**src/rtl/mem_arbiter.sv**
```systemverilog
// mem_arbiter: single-port main-memory arbiter between I-cache fill and D-cache requests.
// Define MEM_ARB_ROUND_ROBIN_EN for round-robin tie-breaking; default is fixed data priority.
module mem_arbiter #(
    parameter int ADDR_W = 12,
    parameter int DATA_W = 32,
    parameter int LINE_W = 128
) (
    input  logic              clk,
    input  logic              rst,
    input  logic              i_req,
    input  logic [ADDR_W-1:0] i_addr,
    output logic              i_ready,
    output logic [LINE_W-1:0] i_rdata,
    input  logic              d_req,
    input  logic              d_we,
    input  logic [ADDR_W-1:0] d_addr,
    input  logic [DATA_W-1:0] d_wdata,
    output logic              d_ready,
    output logic [LINE_W-1:0] d_rdata,
    output logic              m_read,
    output logic              m_write,
    output logic [ADDR_W-1:0] m_addr,
    output logic [DATA_W-1:0] m_wdata,
    input  logic [LINE_W-1:0] m_rdata,
    input  logic              m_ready,
    output logic              busy,
    output logic              owner
);
    typedef enum logic [1:0] {IDLE, BUSY_I, BUSY_D, RELEASE} state_t;

    state_t            state_q;
    logic              owner_q, m_read_q, m_write_q, i_ready_q, d_ready_q;
    logic [ADDR_W-1:0] m_addr_q;
    logic [DATA_W-1:0] m_wdata_q;
    logic [LINE_W-1:0] i_rdata_q, d_rdata_q;
    logic              grant_d_d;

`ifdef MEM_ARB_ROUND_ROBIN_EN
    logic last_q;
    // On a tie, data wins only if instruction was granted last.
    always_comb grant_d_d = d_req && (!i_req || !last_q);
`else
    always_comb grant_d_d = d_req;
`endif

    always_ff @(posedge clk) begin
        if (rst) begin
            state_q   <= IDLE;
            owner_q   <= 1'b0;
            m_read_q  <= 1'b0;
            m_write_q <= 1'b0;
            i_ready_q <= 1'b0;
            d_ready_q <= 1'b0;
            m_addr_q  <= '0;
            m_wdata_q <= '0;
            i_rdata_q <= '0;
            d_rdata_q <= '0;
`ifdef MEM_ARB_ROUND_ROBIN_EN
            last_q    <= 1'b0;
`endif
        end else begin
            i_ready_q <= 1'b0;
            d_ready_q <= 1'b0;
            case (state_q)
                IDLE: if (i_req || d_req) begin
                    owner_q   <= grant_d_d;
                    m_addr_q  <= grant_d_d ? d_addr : i_addr;
                    m_wdata_q <= grant_d_d ? d_wdata : m_wdata_q;
                    m_read_q  <= !(grant_d_d && d_we);
                    m_write_q <= grant_d_d && d_we;
                    state_q   <= grant_d_d ? BUSY_D : BUSY_I;
`ifdef MEM_ARB_ROUND_ROBIN_EN
                    last_q    <= grant_d_d;
`endif
                end
                BUSY_I, BUSY_D: if (m_ready) begin
                    if (state_q == BUSY_D) begin
                        d_rdata_q <= m_rdata;
                        d_ready_q <= 1'b1;
                    end else begin
                        i_rdata_q <= m_rdata;
                        i_ready_q <= 1'b1;
                    end
                    m_read_q  <= 1'b0;
                    m_write_q <= 1'b0;
                    state_q   <= RELEASE;
                end
                default: state_q <= IDLE;
            endcase
        end
    end

    assign i_ready = i_ready_q;
    assign d_ready = d_ready_q;
    assign i_rdata = i_rdata_q;
    assign d_rdata = d_rdata_q;
    assign m_read  = m_read_q;
    assign m_write = m_write_q;
    assign m_addr  = m_addr_q;
    assign m_wdata = m_wdata_q;
    assign owner   = owner_q;
    assign busy    = state_q != IDLE;
endmodule

```
**config.mk**
```make
export PLATFORM = asap7
export DESIGN_NAME = mem_arbiter
export DESIGN_NICKNAME = d
export VERILOG_FILES = /design/src/rtl/mem_arbiter.sv
export SDC_FILE = /design/constraint.sdc
export NUM_CORES = 1
export LEC_CHECK = 0
export BUFFER_PORTS_ARGS = -buffer_cell BUFx3_ASAP7_75t_R
export CAP_MARGIN = 5
export CORE_MARGIN = 1
export CORE_UTILIZATION = 30
export CORNER = WC
export CTS_CLUSTER_SIZE = 10
export DETAILED_ROUTE_END_ITERATION = 6
export GPL_TIMING_DRIVEN = 0
export MAX_ROUTING_LAYER = M5
export PLACE_DENSITY = 0.62
export SYNTH_ARGS = -nofsm -noshare
export SYNTH_HDL_FRONTEND = slang
export SYNTH_SLANG_ARGS = --single-unit
```
**constraint.sdc**
```tcl
# times in ps, capacitances in fF
create_clock -name clk -period 370 [get_ports clk]
set_input_delay 74 -clock clk [delete_from_list [all_inputs] [get_ports clk]]
set_output_delay 74 -clock clk [all_outputs]
set_load 5 [all_outputs]
```
# After elaboration in Yosys (flattened, before gate mapping)
# Cells that the tools add are included.
# op_classes
mux	12
n_reduce_logical	14
bitwise	3
eq_ne	4
# op_table
cell	count
12-bit two-way mux	1
3-bit AND reduction	4
2-bit two-way mux	3
1-bit two-way mux	5
2-bit inequality test (second input constant)	2
1-bit one-hot mux with 2 select lines	2
2-bit one-hot mux with 2 select lines	1
2-bit AND reduction	2
2-bit nonzero test	2
1-bit inverter	3
3-bit OR reduction	1
2-bit by 1-bit == test with 1-bit output (second input constant)	1
2-bit == test (second input constant)	1
2-bit logical NOT	1
2-bit OR reduction	1
1-bit logical AND	1
1-bit logical NOT	1
1-bit logical OR	1
# word_totals
out_inout_bits	306
word_cells	43
ff_bits	307
inputBits	190

# Longest topological paths before layout
# Gate-level depths: netlist of run 1.
# logic_depth
ltp_word	4
depth_mapped	9
mapped_depth_nobuf	4

# Least setup slack after synthesis of run 1
# No wires, ideal clock.
# synth_path
path_kind	register -> register
from	register state_q[1]
to	register i_rdata_q[100], in the netlist i_rdata[100]
t_arrival_ps	351.4
stages_incl_launch_ff	9
setup_slack_ps	-8.7
n_path_buf	4
synth_period_minus_slack_ps	378.7
path_cell_list	DFFHQNx1 > INVx1 > OR3x1 > BUFx3 > BUFx6f > BUFx4f > NAND2x1 > OA211x2 > BUFx3
# synth_via
elab_chain_len	3
elab_cells_between_ends	5
cone_classes	eq/ne: 2; bitwise: 1; reduce/logical: 2
# synth_lines
element	line_no	source
start, declared	31	state_t state_q;
start signal, assigned	71	state_q <= grant_d_d ? BUSY_D : BUSY_I;
2-bit == test or 2-bit by 1-bit == test with 1-bit output (tied branches)	64, 77	
2-bit OR reduction or 1-bit inverter (tied branches)	-	
3-bit AND reduction (no source line) (*)	-	
end signal, assigned	81	i_rdata_q <= m_rdata;
end, declared	35	logic [LINE_W-1:0] i_rdata_q, d_rdata_q;
# Mark *: on every way between the ends. The rest lies on a longest branch, timed or not.
# A chain may end at the register's enable or synchronous reset.

# Worst setup path after layout of run 1
# layout_path
from	register state_q[1]
to	register i_rdata_q[74], in the netlist i_rdata[74]
# The elaborated chain is that of the path after synthesis.

==> results of run 1 <==
==> stage by stage <==
| step | setup WS [ps] | instances | total power, mW | hold WS [ps] | TNS, ps |
|---|---|---|---|---|---|
| global placement | -59.79 | 2394 | 1.459 | 85.52 | -9609 |
| global route | -66.56 | 2493 | 2.374 | 1.576 | -11891 |
| finish | -57.19 | 2493 | 2.306 | 9.121 | -8884 |
| CTS | -47.90 | 2465 | 2.290 | 0.3529 | -8576 |
| detailed placement | -63.74 | 2394 | 1.461 | 84.89 | -10269 |
| floorplan | -2.776 | 1660 | 1.291 | 82.41 | -390.5 |
==> area by class of cell <==
type | instances | area share
Inverter | 323 | 0.04993
Tap cell | 241 | 0.02471
Clock buffer | 38 | 0.03988
Timing Repair Buffer | 603 | 0.2035
Buffer | 347 | 0.1299
Multi-Input combinational cell | 634 | 0.2373
Sequential cell | 307 | 0.3147
==> flip-flops by register name, indices dropped and copies added, names as in the netlist <==
signal   cells
d_rdata    128
i_rdata    128
m_wdata     32
m_addr      12
state_q      2
d_ready      1
i_ready      1
m_read       1
m_write      1
owner        1
==> routing by layer <==
metal / vias to the layer above / global-route usage
M5: 0 / 0.03131
M3: 1032 / 0.1683
M2: 8228 / 0.1957
M4: 312 / 0.04663
M6: 0 / -
M7: - / -
M1: 6119 / -
==> logic make-up after synthesis <==
group / Yosys count / synth area share
and+or+nand+nor: 278 / 0.1191
buffers and inverters: 719 / 0.2410
AOI/OAI and AO/OA: 356 / 0.2016
DFF: 307 / 0.4382
==> cells in the final DEF (no fill, tap or decap) <==
master / n
BUFx3: 674
INVx1: 320
DFFHQNx1: 307
OA211x2: 302
NAND2x1: 236
BUFx2: 178
BUFx12f: 75
AO21x1: 34
NAND2x2: 33
BUFx16f: 32
BUFx6f: 15
AOI211x1: 12
BUFx4f: 7
BUFx8: 5
OA21x2: 3
NOR2x1: 3
AOI21x1: 3
INVx3: 2
OR3x1: 2
BUFx10: 2
OAI21x1: 2
AND3x1: 2
AND2x4: 1
INVx2: 1
AND4x1: 1
==> power by group <==
group	switching, mW	total (mW)	internal [mW]
combinational	0.280	0.594	0.310
sequential	0.0369	0.908	0.870
clock	0.300	0.804	0.504
==> critical path, delay by kind of cell (launching register included) <==
kind	cells	cell delay, ps
compound gates	1	42
buf+inv	6	196
flops	1	80
simple gates	2	70
==> how the worst max path moves through the flow <==
stage                     from           end  depth (start not counted)
finish              state_q[1]   i_rdata[74]                          9
CTS                 state_q[1]          busy                          5
floorplan           state_q[1]  i_rdata[100]                          8
detailed placement  state_q[1]  i_rdata[104]                          8
global placement    state_q[1]   i_rdata[88]                          8
global route        state_q[1]   i_rdata[74]                          9
==> repair_timing <==
action	4_1_cts	5_1_grt
hold buffers	14	49
resized for setup	106	151
endpoints found under the setup margin	287	299
cloned	11	22
pin swaps	20	59
endpoints found under the hold margin	10	49
setup buffers	8	6
==> flow_summary_export.csv, run 1 <==
group,metric,value,unit
run_status,status,"finished, violations left",
run_status,violations,"setup timing",
finish,multi_input_area,67.51,um^2
grt,grtUsageTotal,0.1168,
timing,worst_pin_slew,99.86,ps
setup_path,worstRegToRegCells,9,
drt,drt_pass1_iterations,4,
setup_path,worstPathArrival,528,ps
setup_path,path_cells,"BUFx3 > INVx3 > OR3x1 > BUFx10 > BUFx12f > BUFx12f > NAND2x1 > OA211x2 > BUFx3",
min_path,hold_depth,4,
place,port_buffers,493,
grt,grt-ovfl-total,0,
min_path,hold_start,"i_addr[11]",
setup_path,crit_fanout,7,
place,gp_congestion,0.6371,
timing,hold_violations,0,
drt,topRoutingLayerUsed,"M5",
job,maxCapViolCount,0,
finish,syn_to_final_growth,39.23,%
grt,grt_pass1_wl,8.856,mm
drt,ant_nets,0,
timing,slew_headroom,0.6879,
floorplan,dieWidth,28.09,um
floorplan,num_rows,96,
clocking,max-clock-path-buffers,3,
grt,grt_pass1_vias,15300,
finish,diodes,0,
clocking,clock-sinks,307,
logic_synthesis,ys_seq_elements,307,
timing,clock.fmax,2.341,GHz
setup_path,start_kind,"flop",
finish,seqCellArea,89.52,um^2
logic_synthesis,synthesis.area,204.3,um^2
logic_synthesis,ys_seq_area_frac,0.4382,
clocking,clk_pin_slew,16,ps
finish,fillers,3207,
logic_synthesis,synth_top_cell_area_share,0.4382,
drt,vias,15690,
timing,setup_viol,297,
clocking,cts_tree,"built",
place,dp_hpwl,4.497,mm
logic_synthesis,yosysMostFrequentCell,"INVx1",
drt,via_per_inst,6.294,
timing,setup_ws,-57.19,ps
setup_path,cp_slowest_cell,"DFFHQNx1",
drt,wl_m2,2.473,mm
min_path,holdPathEnd,"m_addr[11]",
clocking,cts-buffers-inserted,36,
drt,drc,0,
drt,postRouteWirelength,6.239,mm
logic_synthesis,synth.area.top_cells,"DFFHQNx1, OA211x2, NAND2x1, BUFx3, INVx1",
logic_synthesis,yosysUniqueCellTypes,20,
clocking,cts-root-buf,"BUFx8",
floorplan,core,674.6,um^2
floorplan,start_util,0.3028,
power_and_ir_drop,power.leakage,4848,nW
logic_synthesis,synth_top_area_cell,"DFFHQNx1",
setup_path,reg2reg_from,"state_q[1]",
setup_path,worstSetupPathType,"flop to flop",
clocking,cts_max_level,2,
logic_synthesis,synth_commonest_cells,"INVx1, DFFHQNx1, OA211x2",
logic_synthesis,syn-num-nets,1850,
timing,slew_violations,0,
floorplan,boundaryPins,496,
drt,drtIter0Drc,319,
drt,post_drt_wl_per_cell,2.503,um
setup_path,rrSetupSlack,-57,ps
floorplan,fp.dieArea,789.3,um^2
setup_path,r2r_end,"i_rdata[74]",
logic_synthesis,yosys_warnings,1,
logic_synthesis,syn-instance-count,1660,
logic_synthesis,async_flop_share,0,
place,placed_area,254.5,um^2
clocking,clkLatencyLatePin,126,ps
grt,grt_max_degree,11,
finish,num-nets-final,2442,
power_and_ir_drop,vdd_drop_max,3.326,mV
min_path,hold_class,"primary input to flop",
timing,period_needed,427.2,ps
finish,drive_above_1_share,0.5906,
logic_synthesis,synth_flop_cell,"DFFHQNx1",
setup_path,cp-end-kind,"flop",
timing,final.period_utilization,1.155,
finish,finalCoreUtilization,0.4216,
logic_synthesis,syn_avg_cell_area,0.1231,um^2
timing,skew,9.856,ps
finish,stdcell_area,284.4,um^2
setup_path,max_stage_delay,80,ps
timing,rsz0062_at_grt,"true",
drt,routed-wl-m4,696,um
power_and_ir_drop,p_per_area,8106,nW/um^2
setup_path,required,471,ps
drt,m3_length,2.740,mm
floorplan,die_h,28.09,um
No activity file was read; power rests on OpenSTA's default activity.
==> inputs of run 2 (changes only) <==
--- a/config.mk
+++ b/config.mk
@@ -15,6 +15,7 @@
 export GPL_TIMING_DRIVEN = 0
 export MAX_ROUTING_LAYER = M5
 export PLACE_DENSITY = 0.62
+export RECOVER_POWER = 25
 export SYNTH_ARGS = -nofsm -noshare
 export SYNTH_HDL_FRONTEND = slang
 export SYNTH_SLANG_ARGS = --single-unit
==> run 2 against run 1 <==
Net effect: the run still ends with setup timing unresolved; count of clock-buffer cells in the layout stayed put; fmax hardly changed; register-to-register slack hardly changed; clock power hardly changed; routed wire length hardly changed; hold slack better by 0.21 ps; core utilization hardly changed; combinational power hardly changed; highest routed layer unchanged.
==> flow_summary_export.csv, run 2 (synthesis gave the netlist of run 1 again) <==
group,metric,value,unit
floorplan,fp.dieArea,789.3,um^2
power_and_ir_drop,power.leakage,4848,nW
timing,period_needed,427.2,ps
setup_path,worstRegToRegCells,9,
power_and_ir_drop,power_switching,0.6164,mW
place,dp.cells,2394,
timing,skew,9.851,ps
setup_path,crit_fanout,7,
finish,stdcell_area,284.4,um^2
finish,final_cell_mix,"BUFx3, INVx1, DFFHQNx1",
clocking,cts-root-buf,"BUFx8",
finish,stdcell_count,2493,
power_and_ir_drop,swShare,0.2674,
min_path,hold_class,"primary input to flop",
clocking,cts_max_level,2,
setup_path,required,471,ps
power_and_ir_drop,pwr-share-clk,0.349,
drt,drt_pass1_iterations,4,
drt,vias,15690,
setup_path,cp-end-kind,"flop",
finish,num-nets-final,2442,
timing,slew_violations,0,
setup_path,reg2reg_from,"state_q[1]",
grt,grt_pass1_wl,8.856,mm
power_and_ir_drop,p_comb_frac,0.258,
floorplan,core,674.6,um^2
finish,mostFrequentLayoutCell,"BUFx3",
drt,post_drt_wl_per_cell,2.503,um
timing,rsz0062_at_grt,"true",
drt,drtIter0Drc,320,
floorplan,num_rows,96,
place,port_buffers,493,
place,gp_congestion,0.6371,
timing,setup_ws,-57.21,ps
clocking,cts_tree,"built",
power_and_ir_drop,p_per_area,8107,nW/um^2
power_and_ir_drop,p_total,2.305,mW
floorplan,boundaryPins,496,
setup_path,path_cells,"BUFx3 > INVx3 > OR3x1 > BUFx10 > BUFx12f > BUFx12f > NAND2x1 > OA211x2 > BUFx3",
clocking,cts-buffers-inserted,36,
grt,grt-ovfl-total,0,
floorplan,start_util,0.3028,
setup_path,crit_start,"state_q[1]",
place,dp_hpwl,4.497,mm
floorplan,die_h,28.09,um
setup_path,worstPathArrival,528,ps
setup_path,crit_end,"i_rdata[74]",
run_status,violations,"setup timing",
power_and_ir_drop,internal_power,1.684,mW
timing,slew_headroom,0.6879,
timing,tns,-9316,ps
setup_path,rrSetupSlack,-57,ps
timing,worst_pin_slew,99.86,ps
job,maxCapViolCount,0,
clocking,clkLatencyLatePin,126,ps
clocking,max-clock-path-buffers,3,
setup_path,cp_slowest_cell,"DFFHQNx1",
timing,clock.fmax,2.341,GHz
place,placed_area,254.5,um^2
finish,multi_input_area,67.45,um^2
grt,grt_max_degree,11,
drt,postRouteWirelength,6.240,mm
floorplan,dieWidth,28.09,um
run_status,status,"finished, violations left",
setup_path,r2r_end,"i_rdata[74]",
setup_path,start_kind,"flop",
finish,drive_above_1_share,0.5901,
timing,hold_violations,0,
clocking,clock-sinks,307,
timing,final.period_utilization,1.155,
finish,fillers,3208,
setup_path,max_stage_delay,80,ps
finish,diodes,0,
power_and_ir_drop,p_seq_frac,0.394,
timing,setup_viol,296,
grt,grt_pass1_vias,15300,
place,dp_slack,-63.74,ps
clocking,clk_pin_slew,16,ps
drt,via_per_inst,6.295,
finish,seqCellArea,89.52,um^2
finish,syn_to_final_growth,39.21,%
drt,drc,0,
drt,ant_nets,0,
grt,grtUsageTotal,0.1168,
power_and_ir_drop,vdd_drop_max,3.326,mV
setup_path,worstSetupPathType,"flop to flop",
run 2: changes by cell type in the layout (fill, tap and decap cells not counted):
cell and change:
NAND2x1 +1, NAND2x2 -1
run 2: what timing repair did:
| action | in CTS | in global routing |
|---|---|---|
| hold buffers | 14 | 49 |
| setup endpoints to repair | 287 | 299 |
| cloned | 11 | 22 |
| pin swaps | 20 | 59 |
| resized for setup | 106 | 151 |
| setup buffers | 8 | 6 |
| hold endpoints to repair | 10 | 49 |
run 2: cell type report:
class                      instances  share of cell area
timing repair buffer             603              0.2035
tap                              241             0.02471
sequential                       307              0.3148
clock buffer                      38             0.03989
buffer                           347              0.1300
multi-input combinational        634              0.2372
inverter                         323             0.04994
run 2: critical path: cells and delay by family (launching register included):
family          cells  cell delay (ps)
buf+inv             6              196
simple gates        2               70
flops               1               80
compound gates      1               42
run 2: layer usage:
layer  GRT usage  wire, um  up-vias
M1             -         -     6119
M2        0.1957      2472     8230
M3        0.1683      2741     1033
M4       0.04663       697      312
M5       0.03131       329        0
M6             -         0        0
M7             -         0        -
run 2: power by group through the flow:
stage	Combinational, mW	Sequential [mW]	Clock [mW]
2_1_floorplan	0.371	0.920	0
3_3_place_gp	0.535	0.924	0
3_5_place_dp	0.537	0.925	0
4_1_cts	0.568	0.906	0.817
5_1_grt	0.619	0.910	0.845
6_report	0.594	0.908	0.804
run 2: how the worst min path moves through the flow:
stage                     startpoint         end  slack [ps]  cells after the start
after global placement     m_addr[1]   m_addr[1]          86                      1
after global routing       d_addr[1]   m_addr[1]           2                      4
final                      i_addr[8]   m_addr[8]           9                      4
after detailed placement  m_addr[11]  m_addr[11]          85                      1
after floorplan            m_addr[0]   m_addr[0]          82                      1
after CTS                  i_addr[8]   m_addr[8]         0.4                      4
run 2: per-stage QoR:
step	hold slack [ps]	util
2_1_floorplan	82.41	-
3_3_place_gp	85.52	0.3772
3_5_place_dp	84.89	0.3772
4_1_cts	0.3529	0.4060
5_1_grt	1.576	0.4215
6_report	9.329	0.4215
==> inputs of run 3 (changes only) <==
--- a/config.mk
+++ b/config.mk
@@ -8,13 +8,13 @@
 export BUFFER_PORTS_ARGS = -buffer_cell BUFx3_ASAP7_75t_R
 export CAP_MARGIN = 5
 export CORE_MARGIN = 1
-export CORE_UTILIZATION = 30
+export CORE_UTILIZATION = 48
 export CORNER = WC
 export CTS_CLUSTER_SIZE = 10
 export DETAILED_ROUTE_END_ITERATION = 6
 export GPL_TIMING_DRIVEN = 0
 export MAX_ROUTING_LAYER = M5
-export PLACE_DENSITY = 0.62
+export PLACE_DENSITY = 0.86
 export RECOVER_POWER = 25
 export SYNTH_ARGS = -nofsm -noshare
 export SYNTH_HDL_FRONTEND = slang
==> constraint.sdc (replaced) <==
# times in ps, capacitances in fF
create_clock -name clk -period 370 [get_ports clk]
set_input_delay 92.5 -clock clk [delete_from_list [all_inputs] [get_ports clk]]
set_output_delay 92.5 -clock clk [all_outputs]
set_load 5 [all_outputs]
==> run 3 against run 2 <==
Net effect: register-to-register slack got worse by 21 ps; critical path type unchanged; clock power fell by 21%; global-route usage rose by 4.4 points; critical path depth rose by 1; largest cell class unchanged; the flow still finishes with violations (setup timing); highest routed layer unchanged; count of clock-buffer cells in the layout rose by 27.
==> flow_summary_export.csv, run 3 (synthesis gave the netlist of run 1 again) <==
group,metric,value,unit
run_status,status,"finished, violations left",
run_status,violations,"setup timing",
setup_path,rrSetupSlack,-78,ps
timing,setup_viol,601,
min_path,hold_class,"primary input to flop",
timing,slew_violations,0,
finish,stdcell_area,280.4,um^2
place,dp_hpwl,4.018,mm
setup_path,worstRegToRegCells,10,
power_and_ir_drop,vdd_drop_max,4.266,mV
setup_path,crit_start,"state_q[1]",
setup_path,r2r_end,"i_rdata[107]",
floorplan,start_util,0.4839,
drt,drt_pass1_iterations,4,
floorplan,boundaryPins,496,
finish,multi_input_area,67.97,um^2
finish,final_cell_mix,"BUFx3, INVx1, DFFHQNx1",
floorplan,core,422.2,um^2
drt,post_drt_wl_per_cell,2.377,um
place,placed_area,251.9,um^2
floorplan,dieWidth,22.63,um
job,maxCapViolCount,0,
timing,final.period_utilization,1.211,
finish,drive_above_1_share,0.6042,
drt,vias,16200,
setup_path,crit_fanout,9,
finish,diodes,0,
floorplan,die_h,22.63,um
timing,period_needed,448.2,ps
timing,holdWs,12.31,ps
finish,fillers,1763,
place,dp_slack,-59.51,ps
setup_path,crit_end,"i_rdata[107]",
grt,grtUsageTotal,0.1603,
setup_path,required,491,ps
timing,rsz0062_at_grt,"true",
clocking,clock-sinks,307,
drt,drc,0,
floorplan,fp.dieArea,512.1,um^2
finish,syn_to_final_growth,37.26,%
timing,setup_ws,-78.19,ps
clocking,clkLatencyLatePin,144,ps
clocking,cts_tree,"built",
grt,grt_max_degree,11,
clocking,max-clock-path-buffers,3,
timing,worst_pin_slew,91.65,ps
drt,via_per_inst,6.584,
power_and_ir_drop,p_total,2.132,mW
timing,tns,-17594,ps
clocking,cts-buffers-inserted,40,
clocking,cts_max_level,2,
power_and_ir_drop,p_per_area,7604,nW/um^2
grt,grt_pass1_wl,8.034,mm
finish,mostFrequentLayoutCell,"BUFx3",
clocking,cts-root-buf,"BUFx4",
floorplan,num_rows,76,
drt,ant_nets,0,
setup_path,reg2reg_from,"state_q[1]",
setup_path,worstSetupPathType,"flop to flop",
setup_path,worstPathArrival,570,ps
finish,seqCellArea,89.52,um^2
clocking,clk_pin_slew,23,ps
timing,skew,8.905,ps
timing,hold_violations,0,
finish,num-nets-final,2475,
drt,postRouteWirelength,5.849,mm
power_and_ir_drop,power.leakage,4704,nW
drt,drtIter0Drc,313,
place,gp_congestion,0.6460,
setup_path,cp-end-kind,"flop",
setup_path,start_kind,"flop",
place,port_buffers,493,
timing,slew_headroom,0.7136,
grt,grt-ovfl-total,0,
grt,grt_pass1_vias,15270,
timing,clock.fmax,2.231,GHz
run 3: how the worst min path moves through the flow:
stage / from / end / slack (ps) / depth (start not counted)
2_1_floorplan: m_addr[0] / m_addr[0] / 82 / 1
3_3_place_gp: m_addr[5] / m_addr[5] / 85 / 1
3_5_place_dp: m_addr[3] / m_addr[3] / 85 / 1
4_1_cts: i_addr[2] / m_addr[2] / 0.04 / 4
5_1_grt: d_addr[9] / m_addr[9] / 4 / 4
6_report: d_addr[9] / m_addr[9] / 12 / 4
run 3: per-layer routing:
layer,routed length (um),share of wire,track usage,up-vias
M1,-,-,-,6209
M2,1973,0.34,0.2463,8407
M3,2772,0.47,0.2429,1248
M4,755,0.13,0.06785,338
M5,347,0.059,0.04824,0
M6,0,0,-,0
M7,0,0,-,-
run 3: per-stage QoR:
stage	instances	util
CTS	2390	0.6296
floorplan	1660	-
finish	2461	0.6641
global placement	2305	0.5966
global route	2461	0.6641
detailed placement	2305	0.5966
run 3: critical path, cell delays in order (launching register included):
cell and delay (ps):
DFFHQNx1 89, BUFx3 40, INVx3 14, OR3x1 51, BUFx6f 38, BUFx12f 36, BUFx3 35, BUFx12f 27
NAND2x1 15, OA211x2 44, BUFx3 25
run 3: layout make-up:
| class | count | area share |
|---|---|---|
| timing repair buffer | 670 | 0.2233 |
| sequential | 307 | 0.3193 |
| multi-input combinational | 634 | 0.2424 |
| buffer | 309 | 0.1150 |
| tap | 152 | 0.01581 |
| clock buffer | 65 | 0.03318 |
| clock inverter | 1 | 0.0003640 |
| inverter | 323 | 0.05065 |
run 3: repair_timing:
action	4_1_cts	5_1_grt
pin swaps	0	92
gates cloned	5	26
resized for setup	60	188
endpoints found under the setup margin	583	606
setup buffers	11	33
hold endpoints to repair	9	95
hold buffers	5	98
run 3: power breakdown:
| group | switching (mW) | total, mW | internal, mW |
|---|---|---|---|
| Combinational | 0.281 | 0.592 | 0.307 |
| Sequential | 0.0389 | 0.903 | 0.863 |
| Clock | 0.276 | 0.637 | 0.361 |
| Total | 0.596 | 2.13 | 1.53 |
